<file path="config.mk">
export PLATFORM = ihp-sg13g2
export DESIGN_NAME = mvm_result_drain_flat
export DESIGN_NICKNAME = d
export VERILOG_FILES = /design/src/rtl/mvm_result_drain_if.sv /design/src/rtl/mvm_result_drain.sv /design/src/flat_wrapper.sv
export SDC_FILE = /design/constraint.sdc
export NUM_CORES = 1
export LEC_CHECK = 0
export ABC_CLOCK_PERIOD_IN_PS = 1300
export BUFFER_PORTS_ARGS = -buffer_cell sg13g2_buf_4
export CAP_MARGIN = 10
export CORE_ASPECT_RATIO = 1.1
export CORE_MARGIN = 35
export CORE_UTILIZATION = 45
export DETAILED_ROUTE_END_ITERATION = 8
export GPL_ROUTABILITY_DRIVEN = 0
export PLACE_DENSITY = 0.71
export SKIP_CTS_REPAIR_TIMING = 1
export SLEW_MARGIN = 20
export SYNTH_ARGS = -nofsm -noshare
export SYNTH_HDL_FRONTEND = slang
export SYNTH_SLANG_ARGS = --single-unit
export TNS_END_PERCENT = 20
</file>
<file path="constraint.sdc">
create_clock -name i_clk -period 1.3 [get_ports i_clk]
set_input_delay 0.26 -clock i_clk [delete_from_list [all_inputs] [get_ports i_clk]]
set_output_delay 0.26 -clock i_clk [all_outputs]
set_load 0.05 [all_outputs]
</file>
<file path="src/rtl/mvm_result_drain_if.sv">
// Result/addend memory read port and the drained word stream of mvm_result_drain.
// The master side is the drain; the slave side is the memories plus the downstream consumer.
interface mvm_result_drain_if #(
    parameter int unsigned ADDR_W    = 5,
    parameter int unsigned PROC_SIZE = 64
);
    logic [ADDR_W-1:0]    o_res_addr;
    logic                 o_res_en;
    logic [PROC_SIZE-1:0] i_res;
    logic [ADDR_W-1:0]    o_add_addr;
    logic [PROC_SIZE-1:0] i_add;
    logic [PROC_SIZE-1:0] o_data;
    logic                 o_valid;
    logic                 i_ready;
    logic                 o_last;

    modport master (
        output o_res_addr, o_res_en, o_add_addr, o_data, o_valid, o_last,
        input  i_res, i_add, i_ready
    );

    modport slave (
        input  o_res_addr, o_res_en, o_add_addr, o_data, o_valid, o_last,
        output i_res, i_add, i_ready
    );
endinterface

</file>
<file path="src/rtl/mvm_result_drain.sv">
// Drains the GF(256) MVM result memory into a valid/ready word stream, optionally adding a
// second vector and zeroing the unused tail bytes of the final word.
module mvm_result_drain #(
    parameter              PARAMETER_SET = "L3",
    parameter int unsigned N_GF          = 8,
    parameter bit          ADD_EN        = 1'b1
) (
    input  logic               i_clk,
    input  logic               i_rst,
    input  logic               i_start,
    mvm_result_drain_if.master bus,
    output logic               o_busy,
    output logic               o_done
);
    localparam int unsigned RES_SIZE_BYTES = (PARAMETER_SET == "L1") ? 104 :
                                             (PARAMETER_SET == "L2") ? 159 :
                                             (PARAMETER_SET == "L3") ? 202 : 8;
    localparam int unsigned PROC_SIZE  = N_GF * 8;
    localparam int unsigned N_WORDS    = (RES_SIZE_BYTES + N_GF - 1) / N_GF;
    localparam int unsigned TAIL_BYTES = RES_SIZE_BYTES - (N_WORDS - 1) * N_GF;
    localparam int unsigned ADDR_W     = (N_WORDS > 1) ? $clog2(N_WORDS) : 1;
    localparam logic [ADDR_W-1:0]    LAST_ADDR = ADDR_W'(N_WORDS - 1);
    localparam logic [PROC_SIZE-1:0] TAIL_MASK = {PROC_SIZE{1'b1}} << ((N_GF - TAIL_BYTES) * 8);

    typedef enum logic [1:0] {StIdle, StRead, StDrain, StDone} state_t;
    state_t state_q, state_d;

    logic [ADDR_W-1:0]    next_q;
    logic [ADDR_W-1:0]    last_addr_q;
    logic                 inflight_q;
    logic                 inflight_last_q;
    logic [PROC_SIZE-1:0] fifo_data_q [2];
    logic [1:0]           fifo_last_q;
    logic                 rd_ptr_q;
    logic                 wr_ptr_q;
    logic [1:0]           count_q;

    logic                 valid;
    logic                 pop;
    logic                 issue;
    logic                 is_last_addr;
    logic                 fifo_drained;
    logic [2:0]           credit;
    logic [PROC_SIZE-1:0] ret_word;

    always_comb begin
        valid        = (count_q != 2'd0);
        pop          = valid && bus.i_ready;
        credit       = {1'b0, count_q} + {2'b00, inflight_q} - {2'b00, pop};
        issue        = (state_q == StRead) && (credit < 3'd2);
        is_last_addr = (next_q == LAST_ADDR);
        // Counts the word leaving this cycle so DONE follows the final handshake directly.
        fifo_drained = !inflight_q && ((count_q == 2'd0) || ((count_q == 2'd1) && pop));
        ret_word     = bus.i_res ^ (ADD_EN ? bus.i_add : '0);
        if (inflight_last_q) begin
            ret_word = ret_word & TAIL_MASK;
        end

        state_d = state_q;
        unique case (state_q)
            StIdle:  if (i_start) state_d = StRead;
            StRead:  if (issue && is_last_addr) state_d = StDrain;
            StDrain: if (fifo_drained) state_d = StDone;
            StDone:  state_d = StIdle;
            default: state_d = StIdle;
        endcase
    end

    always_ff @(posedge i_clk) begin
        if (i_rst) begin
            state_q <= StIdle;
        end else begin
            state_q <= state_d;
        end
    end

    always_ff @(posedge i_clk) begin
        if (i_rst) begin
            next_q          <= '0;
            last_addr_q     <= '0;
            inflight_q      <= 1'b0;
            inflight_last_q <= 1'b0;
            rd_ptr_q        <= 1'b0;
            wr_ptr_q        <= 1'b0;
            count_q         <= 2'd0;
        end else begin
            inflight_q      <= issue;
            inflight_last_q <= issue && is_last_addr;
            if ((state_q == StIdle) && i_start) begin
                next_q <= '0;
            end else if (issue && !is_last_addr) begin
                next_q <= next_q + 1'b1;
            end
            if (issue) begin
                last_addr_q <= next_q;
            end
            if (inflight_q) begin
                wr_ptr_q <= ~wr_ptr_q;
            end
            if (pop) begin
                rd_ptr_q <= ~rd_ptr_q;
            end
            count_q <= count_q + {1'b0, inflight_q} - {1'b0, pop};
        end
    end

    // Storage needs no reset: the head is only exposed while count_q is non-zero.
    always_ff @(posedge i_clk) begin
        if (inflight_q) begin
            fifo_data_q[wr_ptr_q] <= ret_word;
            fifo_last_q[wr_ptr_q] <= inflight_last_q;
        end
    end

    assign bus.o_res_en   = issue;
    assign bus.o_res_addr = issue ? next_q : last_addr_q;
    assign bus.o_add_addr = issue ? next_q : last_addr_q;
    assign bus.o_valid    = valid;
    assign bus.o_data     = valid ? fifo_data_q[rd_ptr_q] : '0;
    assign bus.o_last     = valid && fifo_last_q[rd_ptr_q];
    assign o_busy         = (state_q != StIdle);
    assign o_done         = (state_q == StDone);
endmodule

</file>
<file path="src/flat_wrapper.sv">
// flat-port wrapper written by rule: the top's interface ports become plain ports
module mvm_result_drain_flat 
#(
    parameter              PARAMETER_SET = "  ",
    parameter int unsigned N_GF          = 8,
    parameter bit          ADD_EN        = 1'b1
)
  (i_clk, i_rst, i_start, o_busy, o_done, bus_o_res_addr, bus_o_res_en, bus_o_add_addr, bus_o_data, bus_o_valid, bus_o_last, bus_i_res, bus_i_add, bus_i_ready);
  mvm_result_drain_if #(.ADDR_W(4), .PROC_SIZE(64)) bus_i ();
  input  logic i_clk;
  input  logic i_rst;
  input  logic i_start;
  output logic o_busy;
  output logic o_done;
  output wire logic [$bits(bus_i.o_res_addr)-1:0] bus_o_res_addr;
  output wire logic [$bits(bus_i.o_res_en)-1:0] bus_o_res_en;
  output wire logic [$bits(bus_i.o_add_addr)-1:0] bus_o_add_addr;
  output wire logic [$bits(bus_i.o_data)-1:0] bus_o_data;
  output wire logic [$bits(bus_i.o_valid)-1:0] bus_o_valid;
  output wire logic [$bits(bus_i.o_last)-1:0] bus_o_last;
  input wire logic [$bits(bus_i.i_res)-1:0] bus_i_res;
  input wire logic [$bits(bus_i.i_add)-1:0] bus_i_add;
  input wire logic [$bits(bus_i.i_ready)-1:0] bus_i_ready;
  assign bus_o_res_addr = bus_i.o_res_addr;
  assign bus_o_res_en = bus_i.o_res_en;
  assign bus_o_add_addr = bus_i.o_add_addr;
  assign bus_o_data = bus_i.o_data;
  assign bus_o_valid = bus_i.o_valid;
  assign bus_o_last = bus_i.o_last;
  assign bus_i.i_res = bus_i_res;
  assign bus_i.i_add = bus_i_add;
  assign bus_i.i_ready = bus_i_ready;
  mvm_result_drain #(.PARAMETER_SET(PARAMETER_SET), .N_GF(N_GF), .ADD_EN(ADD_EN)) u_core (.i_clk(i_clk), .i_rst(i_rst), .i_start(i_start), .bus(bus_i), .o_busy(o_busy), .o_done(o_done));
endmodule
</file>
==> impl_metrics.ini, run 1 <==
[outcome]
status = finished with violations
violations = fanout limit, setup timing

[floorplanning]
core-area_mm2 = 0.0271
taps = 0
die_x_um = 230
rows = 45
die_y_um = 246
fp.dieArea_mm2 = 0.0565
initial_utilization_pct = 46.6
ios = 209

[worst_setup_path]
crit_path_end_kind = primary output
start_kind = flop
cp.arrival_ps = 1230
r2r_start = u_core.inflight_q$_SDFF_PP0_
required_ps = 1040
path_max_fanout = 4
path_class = flop to primary output
reg2regPathDepth = 4
ff2ff_setup_slack_ps = 250
worstReg2RegEnd = u_core.fifo_data_q[1][43]$_DFFE_PP_

[worst_hold_path]
hp-start = i_rst
min_path_cells = 2
min_path_type = input pin to flop
holdPathEnd = u_core.inflight_q$_SDFF_PP0_

[place]
place_hpwl_um = 23700
portBuffers = 202
post-place-cells = 1145
dp_slack_ps = 58.8

[final_layout]
antennaDiodeCount = 0
area_growth_pct = 55.3
fin_cells = 1218
layout-drive-gt1-share_pct = 28.4
finish.utilization_pct = 72.4
fin_nets = 1339

[grt]
grt-ovfl-total = 0
track_usage_pct = 6.75
grt_start_max_net_pins = 17
grt_first_pass_wirelength_um = 42900
grt_pass1_vias = 6232
antenna_found_initial = 0

[clock_tree]
cts_root_buf = buf_8
cts_inserted_buffers = 49
insertion_delay_ps = 370
ctsLongestPathBuffers = 3
cts.reportedPaths.clkPinSlew_ps = 20
clock_sinks = 141
cts_tree = done
cts-htree-levels = 5

[synth]
syn_area_mm2 = 0.0126
synth.distinct_cells = 29
ys_ff_latch = 141
syn_avg_cell_area_um2 = 16.5
yosysWarnings = 1
seq_area_frac_synth_pct = 54.7
synthCells = 767

[timing]
fin_worst_skew_ps = 2.51
setup_violations = 66
fin_crit_ps = 1490
min_period_over_period_pct = 115
drv_fanout = 1
rsz0062_at_grt = true
clock.fmax_mhz = 670
relSlewSlack_pct = 93.0
worst_slack_ps = -192
slew_violations = 0
worst_pin_slew_ps = 176
holdWs_ps = 43.0
hold_violations = 0

[routing]
ant_nets = 0
first_pass_iters = 4
vias = 6046
drt_wl_total_um = 30500
drt-initial-drc-count = 231
wl_per_cell_um = 25.1
drc = 0
avgViaCountPerCell = 4.96

[pwr]
peakVddDrop_mv = 13.6
p_comb_share_pct = 16.7
pwr-share-seq_pct = 53.0
p_leak_nw = 664
intPower_mw = 13.5
pwr-share-clk_pct = 30.4
p_per_area_mw_per_mm2 = 878
p_sw_share_pct = 21.8
p_switching_mw = 3.75
p_total_mw = 17.2

[flow_run]
max_cap_violations = 0
## routing by layer
metal,wire (um),GRT usage [%]
Metal2,17400,16.4
Metal3,12900,11.0
Metal4,162,0
Metal5,0,0
## Yosys cell counts, drive strengths merged
| library cell | instances | area (um2) |
|---|---|---|
| nor3 | 3 | 27.2 |
| a21oi | 68 | 617 |
| tielo | 1 | 7.26 |
| buf | 61 | 568 |
| inv | 8 | 58.1 |
| o21ai | 132 | 1200 |
| tiehi | 1 | 7.26 |
| or2 | 3 | 29.0 |
| nand2 | 196 | 1430 |
| xnor2 | 64 | 929 |
| dfrbpq | 141 | 6910 |
| nand2b | 67 | 608 |
| xor2 | 2 | 29.0 |
| or3 | 1 | 12.7 |
| mux2 | 4 | 72.6 |
| nor2 | 8 | 61.7 |
| a21o | 1 | 14.5 |
| nor2b | 3 | 34.5 |
| and2 | 1 | 9.07 |
| and4 | 1 | 14.5 |
| nand3 | 1 | 9.07 |
## layout make-up
| cell class | count | area (um2) |
|---|---|---|
| Timing Repair Buffer | 305 | 4730 |
| Clock inverter | 13 | 70.8 |
| Clock buffer | 49 | 1500 |
| Fill cell | 1208 | 7470 |
| Inverter | 8 | 59.9 |
| Sequential cell | 141 | 6910 |
| Tie cell | 147 | 1070 |
| Multi-Input combinational cell | 555 | 5290 |
## critical path, stage by stage, from the launching register on
cell	delay [ps]
dfrbpq_2	190
nor2b_2	140
or2_2	110
a21o_2	110
mux2_2	210
buf_8	100
## per-stage QoR
step           area, um2  TNS, ps
6_report           19600    -4320
5_1_grt            19600   -10050
4_1_cts            18400   -14010
3_5_place_dp       16800        0
3_3_place_gp       16800        0
2_1_floorplan      13700        0
## registers in the layout (all words and copies together), names as in the netlist, named ones only
register / cells
u_core.rd_ptr_q: 1
u_core.inflight_last_q: 1
u_core.wr_ptr_q: 1
u_core.inflight_q: 1
u_core.state_q: 2
u_core.fifo_data_q: 128
u_core.count_q: 2
u_core.fifo_last_q: 2
u_core.last_addr_q: 1
u_core.next_q: 1
## power by group through the flow
stage,Clock (mW),Combinational [mW],Sequential (mW)
CTS,5.30,2.55,9.12
floorplan,0,1.75,8.96
global route,5.51,3.21,9.26
finish,5.24,2.87,9.12
global placement,0,2.43,9.12
detailed placement,0,2.53,9.16
## how the worst max path moves through the flow
stage | startpoint | to | slack, ps | cells after the start
after detailed placement | bus_i_ready | bus_o_add_addr[0] | 60 | 6
after global routing | u_core.count_q[0]$_SDFF_PP0_ | bus_o_res_addr[0] | -260 | 5
after CTS | u_core.count_q[1]$_SDFF_PP0_ | bus_o_data[12] | -280 | 5
after global placement | bus_i_ready | bus_o_res_addr[0] | 70 | 6
after floorplan | bus_i_ready | bus_o_res_addr[0] | 5 | 6
final | u_core.count_q[0]$_SDFF_PP0_ | bus_o_add_addr[0] | -190 | 5
## cells by family after synthesis
kind of cell / share of synthesized area, %
DFF: 54.7
muxes: 0.574
xor gates and xnor gates: 7.58
other: 0.115
AOI/OAI and AO/OA: 14.5
and+or+nand+nor: 17.7
buffers and inverters: 4.95
## placed cells by master, fill, tap and decap left out, types with 25 or more instances in the layout
cell type | Yosys | routed
nand2b_1 | 67 | 67
tiehi | 1 | 141
dfrbpq_1 | 141 | 138
xnor2_1 | 64 | 64
buf_16 | 0 | 25
a21oi_1 | 68 | 34
buf_4 | 0 | 168
buf_1 | 24 | 58
o21ai_1 | 132 | 132
nand2_1 | 195 | 192
a21oi_2 | 0 | 34
buf_8 | 4 | 90
Note: power is estimated with default switching activity, not from simulation.
==> run 2, diff against run 1 <==
--- a/config.mk
+++ b/config.mk
@@ -5,7 +5,8 @@
 export SDC_FILE = /design/constraint.sdc
 export NUM_CORES = 1
 export LEC_CHECK = 0
-export ABC_CLOCK_PERIOD_IN_PS = 1300
+export ABC_AREA = 1
+export ABC_CLOCK_PERIOD_IN_PS = 1800
 export BUFFER_PORTS_ARGS = -buffer_cell sg13g2_buf_4
 export CAP_MARGIN = 10
 export CORE_ASPECT_RATIO = 1.1
@@ -15,7 +16,6 @@
 export GPL_ROUTABILITY_DRIVEN = 0
 export PLACE_DENSITY = 0.71
 export SKIP_CTS_REPAIR_TIMING = 1
-export SLEW_MARGIN = 20
 export SYNTH_ARGS = -nofsm -noshare
 export SYNTH_HDL_FRONTEND = slang
 export SYNTH_SLANG_ARGS = --single-unit
==> constraint.sdc (replaced) <==
create_clock -name i_clk -period 1.8 [get_ports i_clk]
set_input_delay 0.36 -clock i_clk [delete_from_list [all_inputs] [get_ports i_clk]]
set_output_delay 0.36 -clock i_clk [all_outputs]
set_load 0.05 [all_outputs]
==> impl_metrics.ini, run 2 <==
[routing]
drt-initial-drc-count = 152
wl_metal2_um = 16700
first_pass_iters = 4
wl_per_cell_um = 25.3
wl_metal4_um = 276
vias = 5561
avgViaCountPerCell = 4.83
wl_metal3_um = 12100
ant_nets = 0
drc = 0
drt_wl_total_um = 29100

[floorplanning]
core-area_mm2 = 0.0271
ios = 209
fp.dieArea_mm2 = 0.0565
die_x_um = 230
rows = 45
die_y_um = 246
taps = 0
initial_utilization_pct = 46.7

[grt]
grt_start_max_net_pins = 17
antenna_found_initial = 0
grt_use_metal3_pct = 10.3
grt-ovfl-total = 0
grt_util_metal2_pct = 17.2
track_usage_pct = 6.73
gr-usage-metal4_pct = 0
grt_first_pass_wirelength_um = 42400
top_usage_layer = Metal2
grt_pass1_vias = 5886

[synth]
synth_common_cells = dfrbpq_1 (141), o21ai_1 (133), inv_1 (77)
yosysWarnings = 1
syn_avg_cell_area_um2 = 17.7
synth_top_area_share_pct = 54.6
syn_area_mm2 = 0.0126
synthCells = 715
synth-main-ff-cell = dfrbpq_1
seq_area_frac_synth_pct = 54.6
ys_ff_latch = 141
yosysMostFrequentCell = dfrbpq_1
synth.distinct_cells = 25
yosysTopAreaCell = dfrbpq_1
synth.area.top_cells = dfrbpq_1 (55%), o21ai_1 (9.5%), mux2_1 (9.3%), xor2_1 (7.3%), a21oi_1 (5.1%)

[timing]
worst_slack_ps = 21.0
rsz0062_at_grt = true
slew_violations = 0
worst_pin_slew_ps = 221
hold_violations = 0
fin_worst_skew_ps = 3.77
clock.fmax_mhz = 562
fin_crit_ps = 1780
setup_violations = 0
drv_fanout = 1
relSlewSlack_pct = 91.2
min_period_over_period_pct = 98.8
tns_ps = 0

[clock_tree]
ctsLongestPathBuffers = 3
clock_sinks = 141
insertion_delay_ps = 370
cts_tree = done
cts_inserted_buffers = 49
cts.reportedPaths.clkPinSlew_ps = 20
cts_root_buf = buf_8
cts-htree-levels = 5

[place]
dp_slack_ps = 167
placed_cell_area_mm2 = 0.0168
post-place-cells = 1081
portBuffers = 202
place_hpwl_um = 24100

[pwr]
p_leak_nw = 690
p_per_area_mw_per_mm2 = 810
peakVddDrop_mv = 8.98

[final_layout]
fin_nets = 1272
finish.utilization_pct = 68.2
finish.instance_area_mm2 = 0.0185
layout-drive-gt1-share_pct = 26.1
fin_cells = 1151
largest_register = u_core.fifo_data_q
area_growth_pct = 46.1
largest_reg_flops = 128
antennaDiodeCount = 0
mostFrequentLayoutCells = buf_4 (206), tiehi (141), dfrbpq_1 (139)
final_common_cell = buf_4
fillCellCount = 1294

[worst_hold_path]
min_path_cells = 2
min_path_type = input pin to flop

[worst_setup_path]
path_class = flop to primary output
cp.arrival_ps = 1420
start_kind = flop
reg2regPathDepth = 5
path_max_fanout = 7
crit_path_end_kind = primary output
required_ps = 1440

[outcome]
violations = fanout limit
status = finished with violations

[flow_run]
max_cap_violations = 0
## run 2: changes by cell type after synthesis, moves of 3 or more
cell      change
mux2_1       +61
nand2b_1     -66
xnor2_1      -64
buf_2        -11
nand3_1       +3
xor2_1       +62
buf_1         +4
nand2_1     -121
nand2_2       +9
inv_1        +71
a21oi_1       +3
## run 2: cell families after synthesis
kind of cell | count (synthesis) | synth area share [%]
AND/OR/NAND/NOR | 105 | 6.63
XOR/XNOR | 64 | 7.34
multiplexers | 65 | 9.32
AO/OA/AOI/OAI | 206 | 14.9
buffers and inverters | 132 | 7.13
other | 2 | 0.115
flip-flops | 141 | 54.6
## run 2: cell type report
class / count / area (um2) / area share (%)
multi-input cells: 440 / 4840 / 26.2
inverters: 79 / 437 / 2.37
clock buffers: 49 / 1500 / 8.14
clock inverters: 13 / 70.8 / 0.383
flip-flops and latches: 141 / 6910 / 37.4
repair buffers: 282 / 3650 / 19.8
tie cells: 147 / 1070 / 5.77
## run 2: path summary, 6_finish.rpt
kind / from / slack (ps) / to
max: u_core.count_q[0]$_SDFF_PP0_ / 20 / bus_o_add_addr[0]
min: i_rst / 160 / u_core.last_addr_q$_SDFFE_PP0P_
max reg2reg: u_core.inflight_q$_SDFF_PP0_ / 550 / u_core.fifo_data_q[1][42]$_DFFE_PP_
min reg2reg: u_core.inflight_last_q$_SDFF_PP0_ / 290 / u_core.fifo_last_q[0]$_DFFE_PP_
## run 2: layer usage
metal   vias up  share of wire, %
Metal1     3175                 -
Metal5        -                 0
Metal3       28                42
Metal2     2358                57
Metal4        0              0.95
## run 2: where the power goes
group	internal, mW	switching [mW]
Sequential	5.88	0.272
Combinational	1.91	3.13
Clock	2.65	1.13
## run 2: stage by stage
step,hold slack (ps),power [mW]
2_1_floorplan,268,9.32
6_report,158,15.0
5_1_grt,130,15.7
3_3_place_gp,277,11.1
3_5_place_dp,291,11.2
4_1_cts,131,15.0
## run 2: worst max-delay path: stages (launching register included)
cell and delay [ps]:
dfrbpq_2 200, nor2_2 60, nor2b_2 150, nor2_2 70
nor3_2 120, nand2_2 60, nand2_2 50, nand2_2 70
inv_2 50, nand2_2 50, nand2_2 60, buf_8 100
==> run 3, diff against run 2 <==
--- a/config.mk
+++ b/config.mk
@@ -15,6 +15,7 @@
 export DETAILED_ROUTE_END_ITERATION = 8
 export GPL_ROUTABILITY_DRIVEN = 0
 export PLACE_DENSITY = 0.71
+export REMOVE_ABC_BUFFERS = 1
 export SKIP_CTS_REPAIR_TIMING = 1
 export SYNTH_ARGS = -nofsm -noshare
 export SYNTH_HDL_FRONTEND = slang
==> impl_metrics.ini, run 3 (synthesis gave the netlist of run 2 again) <==
[timing]
slew_violations = 0
setup_violations = 0
drv_fanout = 1
holdWs_ps = 151
worst_pin_slew_ps = 310
min_period_over_period_pct = 99.6
fin_worst_skew_ps = 5.11
hold_violations = 0
clock.fmax_mhz = 558
rsz0062_at_grt = true
relSlewSlack_pct = 87.6
fin_crit_ps = 1790

[routing]
avgViaCountPerCell = 4.83
wl_per_cell_um = 25.6
drc = 0
vias = 5574
drt-initial-drc-count = 186
first_pass_iters = 4
ant_nets = 0
drt_wl_total_um = 29600

[floorplanning]
die_y_um = 246
taps = 0
die_x_um = 230
rows = 45
initial_utilization_pct = 46.7
fp.dieArea_mm2 = 0.0565
ios = 209
core-area_mm2 = 0.0271

[pwr]
p_switching_mw = 4.58
p_per_area_mw_per_mm2 = 813
p_sw_share_pct = 30.5
intPower_mw = 10.5
p_leak_nw = 683
p_comb_share_pct = 33.9
pwr-share-seq_pct = 41.0
pwr-share-clk_pct = 25.1
peakVddDrop_mv = 11.5

[grt]
track_usage_pct = 6.86
grt_start_max_net_pins = 17
antenna_found_initial = 0
grt_pass1_vias = 5976
grt-ovfl-total = 0
grt_first_pass_wirelength_um = 43400

[worst_hold_path]
holdPathEnd = u_core.last_addr_q$_SDFFE_PP0P_
min_path_cells = 2
hp-start = i_rst
min_path_type = input pin to flop

[flow_run]
max_cap_violations = 0

[worst_setup_path]
required_ps = 1440
path_buf_inv = 2
critical_path.max_stage_delay_ps = 200
path_max_fanout = 8
worstSetupStartpoint = u_core.count_q[0]$_SDFF_PP0_
cp_cell_sequence = nor2_2, nor2b_2, nor2_2, nor3_2, nand2_2, nand2_2, nand2_2, inv_2, nand2_2, nand2_2, buf_8
crit_path_end_kind = primary output
start_kind = flop
worstReg2RegEnd = u_core.fifo_data_q[1][51]$_DFFE_PP_
r2r_start = u_core.inflight_q$_SDFF_PP0_
cp.arrival_ps = 1430
ff2ff_setup_slack_ps = 450
crit_top_cell = nand2_2
reg2regPathDepth = 5
path_class = flop to primary output
crit_slowest_cell = dfrbpq_2
path_delay_family = simple AND/OR/NAND/NOR gates

[clock_tree]
clock_sinks = 141
cts.reportedPaths.clkPinSlew_ps = 20
insertion_delay_ps = 370
cts_tree = done
ctsLongestPathBuffers = 3
cts-htree-levels = 5
cts_root_buf = buf_8
cts_inserted_buffers = 49

[final_layout]
layout-drive-gt1-share_pct = 25.9
fin_nets = 1276
antennaDiodeCount = 0
largest_register = u_core.fifo_data_q
area_growth_pct = 46.1
finish.utilization_pct = 68.2
final_common_cell = buf_4
largest_reg_flops = 128
mostFrequentLayoutCells = buf_4 (200), tiehi (141), dfrbpq_1 (139)

[outcome]
status = finished with violations
violations = fanout limit

[place]
place_hpwl_um = 24200
portBuffers = 202
run 3: cell types whose count changed in the layout (fill, tap and decap cells not counted), sizes merged:
cell and change:
buf +4
run 3: final cells by class:
cell class              instances  area [um2]
flip-flops and latches        141        6910
fillers                      1321        8630
tie cells                     147        1070
repair buffers                286        3650
clock inverters                13        70.8
inverters                      79         439
multi-input cells             440        4840
clock buffers                  49        1500
run 3: worst max path at each step:
stage                                              end  slack [ps]  depth (start not counted)
CTS                                     bus_o_data[45]        -130                          7
global route                         bus_o_add_addr[0]         -90                         11
global placement                     bus_o_add_addr[0]         170                         10
finish                               bus_o_add_addr[0]           6                         11
floorplan           u_core.fifo_data_q[0][0]$_DFFE_PP_       -1540                          4
detailed placement                   bus_o_add_addr[0]         150                         10
run 3: power groups by stage:
stage	Sequential (mW)	Clock, mW	Combinational [mW]
2_1_floorplan	6.11	0	3.33
3_3_place_gp	6.16	0	4.95
3_5_place_dp	6.19	0	5.01
4_1_cts	6.16	3.82	5.05
5_1_grt	6.23	3.98	5.55
6_report	6.16	3.78	5.09
run 3: routing by layer:
metal   wire length (um)  track usage, %  part of all wire, %
Metal2             16600            17.2                   56
Metal3             12700            10.8                   43
Metal4               257               0                 0.87
Metal5                 0               0                    0
run 3: per-stage QoR:
| stage | worst slack (ps) | TNS (ps) | instances | cell area [um2] | power (mW) |
|---|---|---|---|---|---|
| final | 6.35 | 0 | 1155 | 18500 | 15.0 |
| after global routing | -87.6 | -233 | 1155 | 18500 | 15.8 |
| after CTS | -134 | -4700 | 1145 | 18300 | 15.0 |
| after detailed placement | 150 | 0 | 1083 | 16700 | 11.2 |
| after global placement | 168 | 0 | 1083 | 16700 | 11.1 |
| after floorplan | -1540 | -141440 | 807 | 13200 | 9.44 |
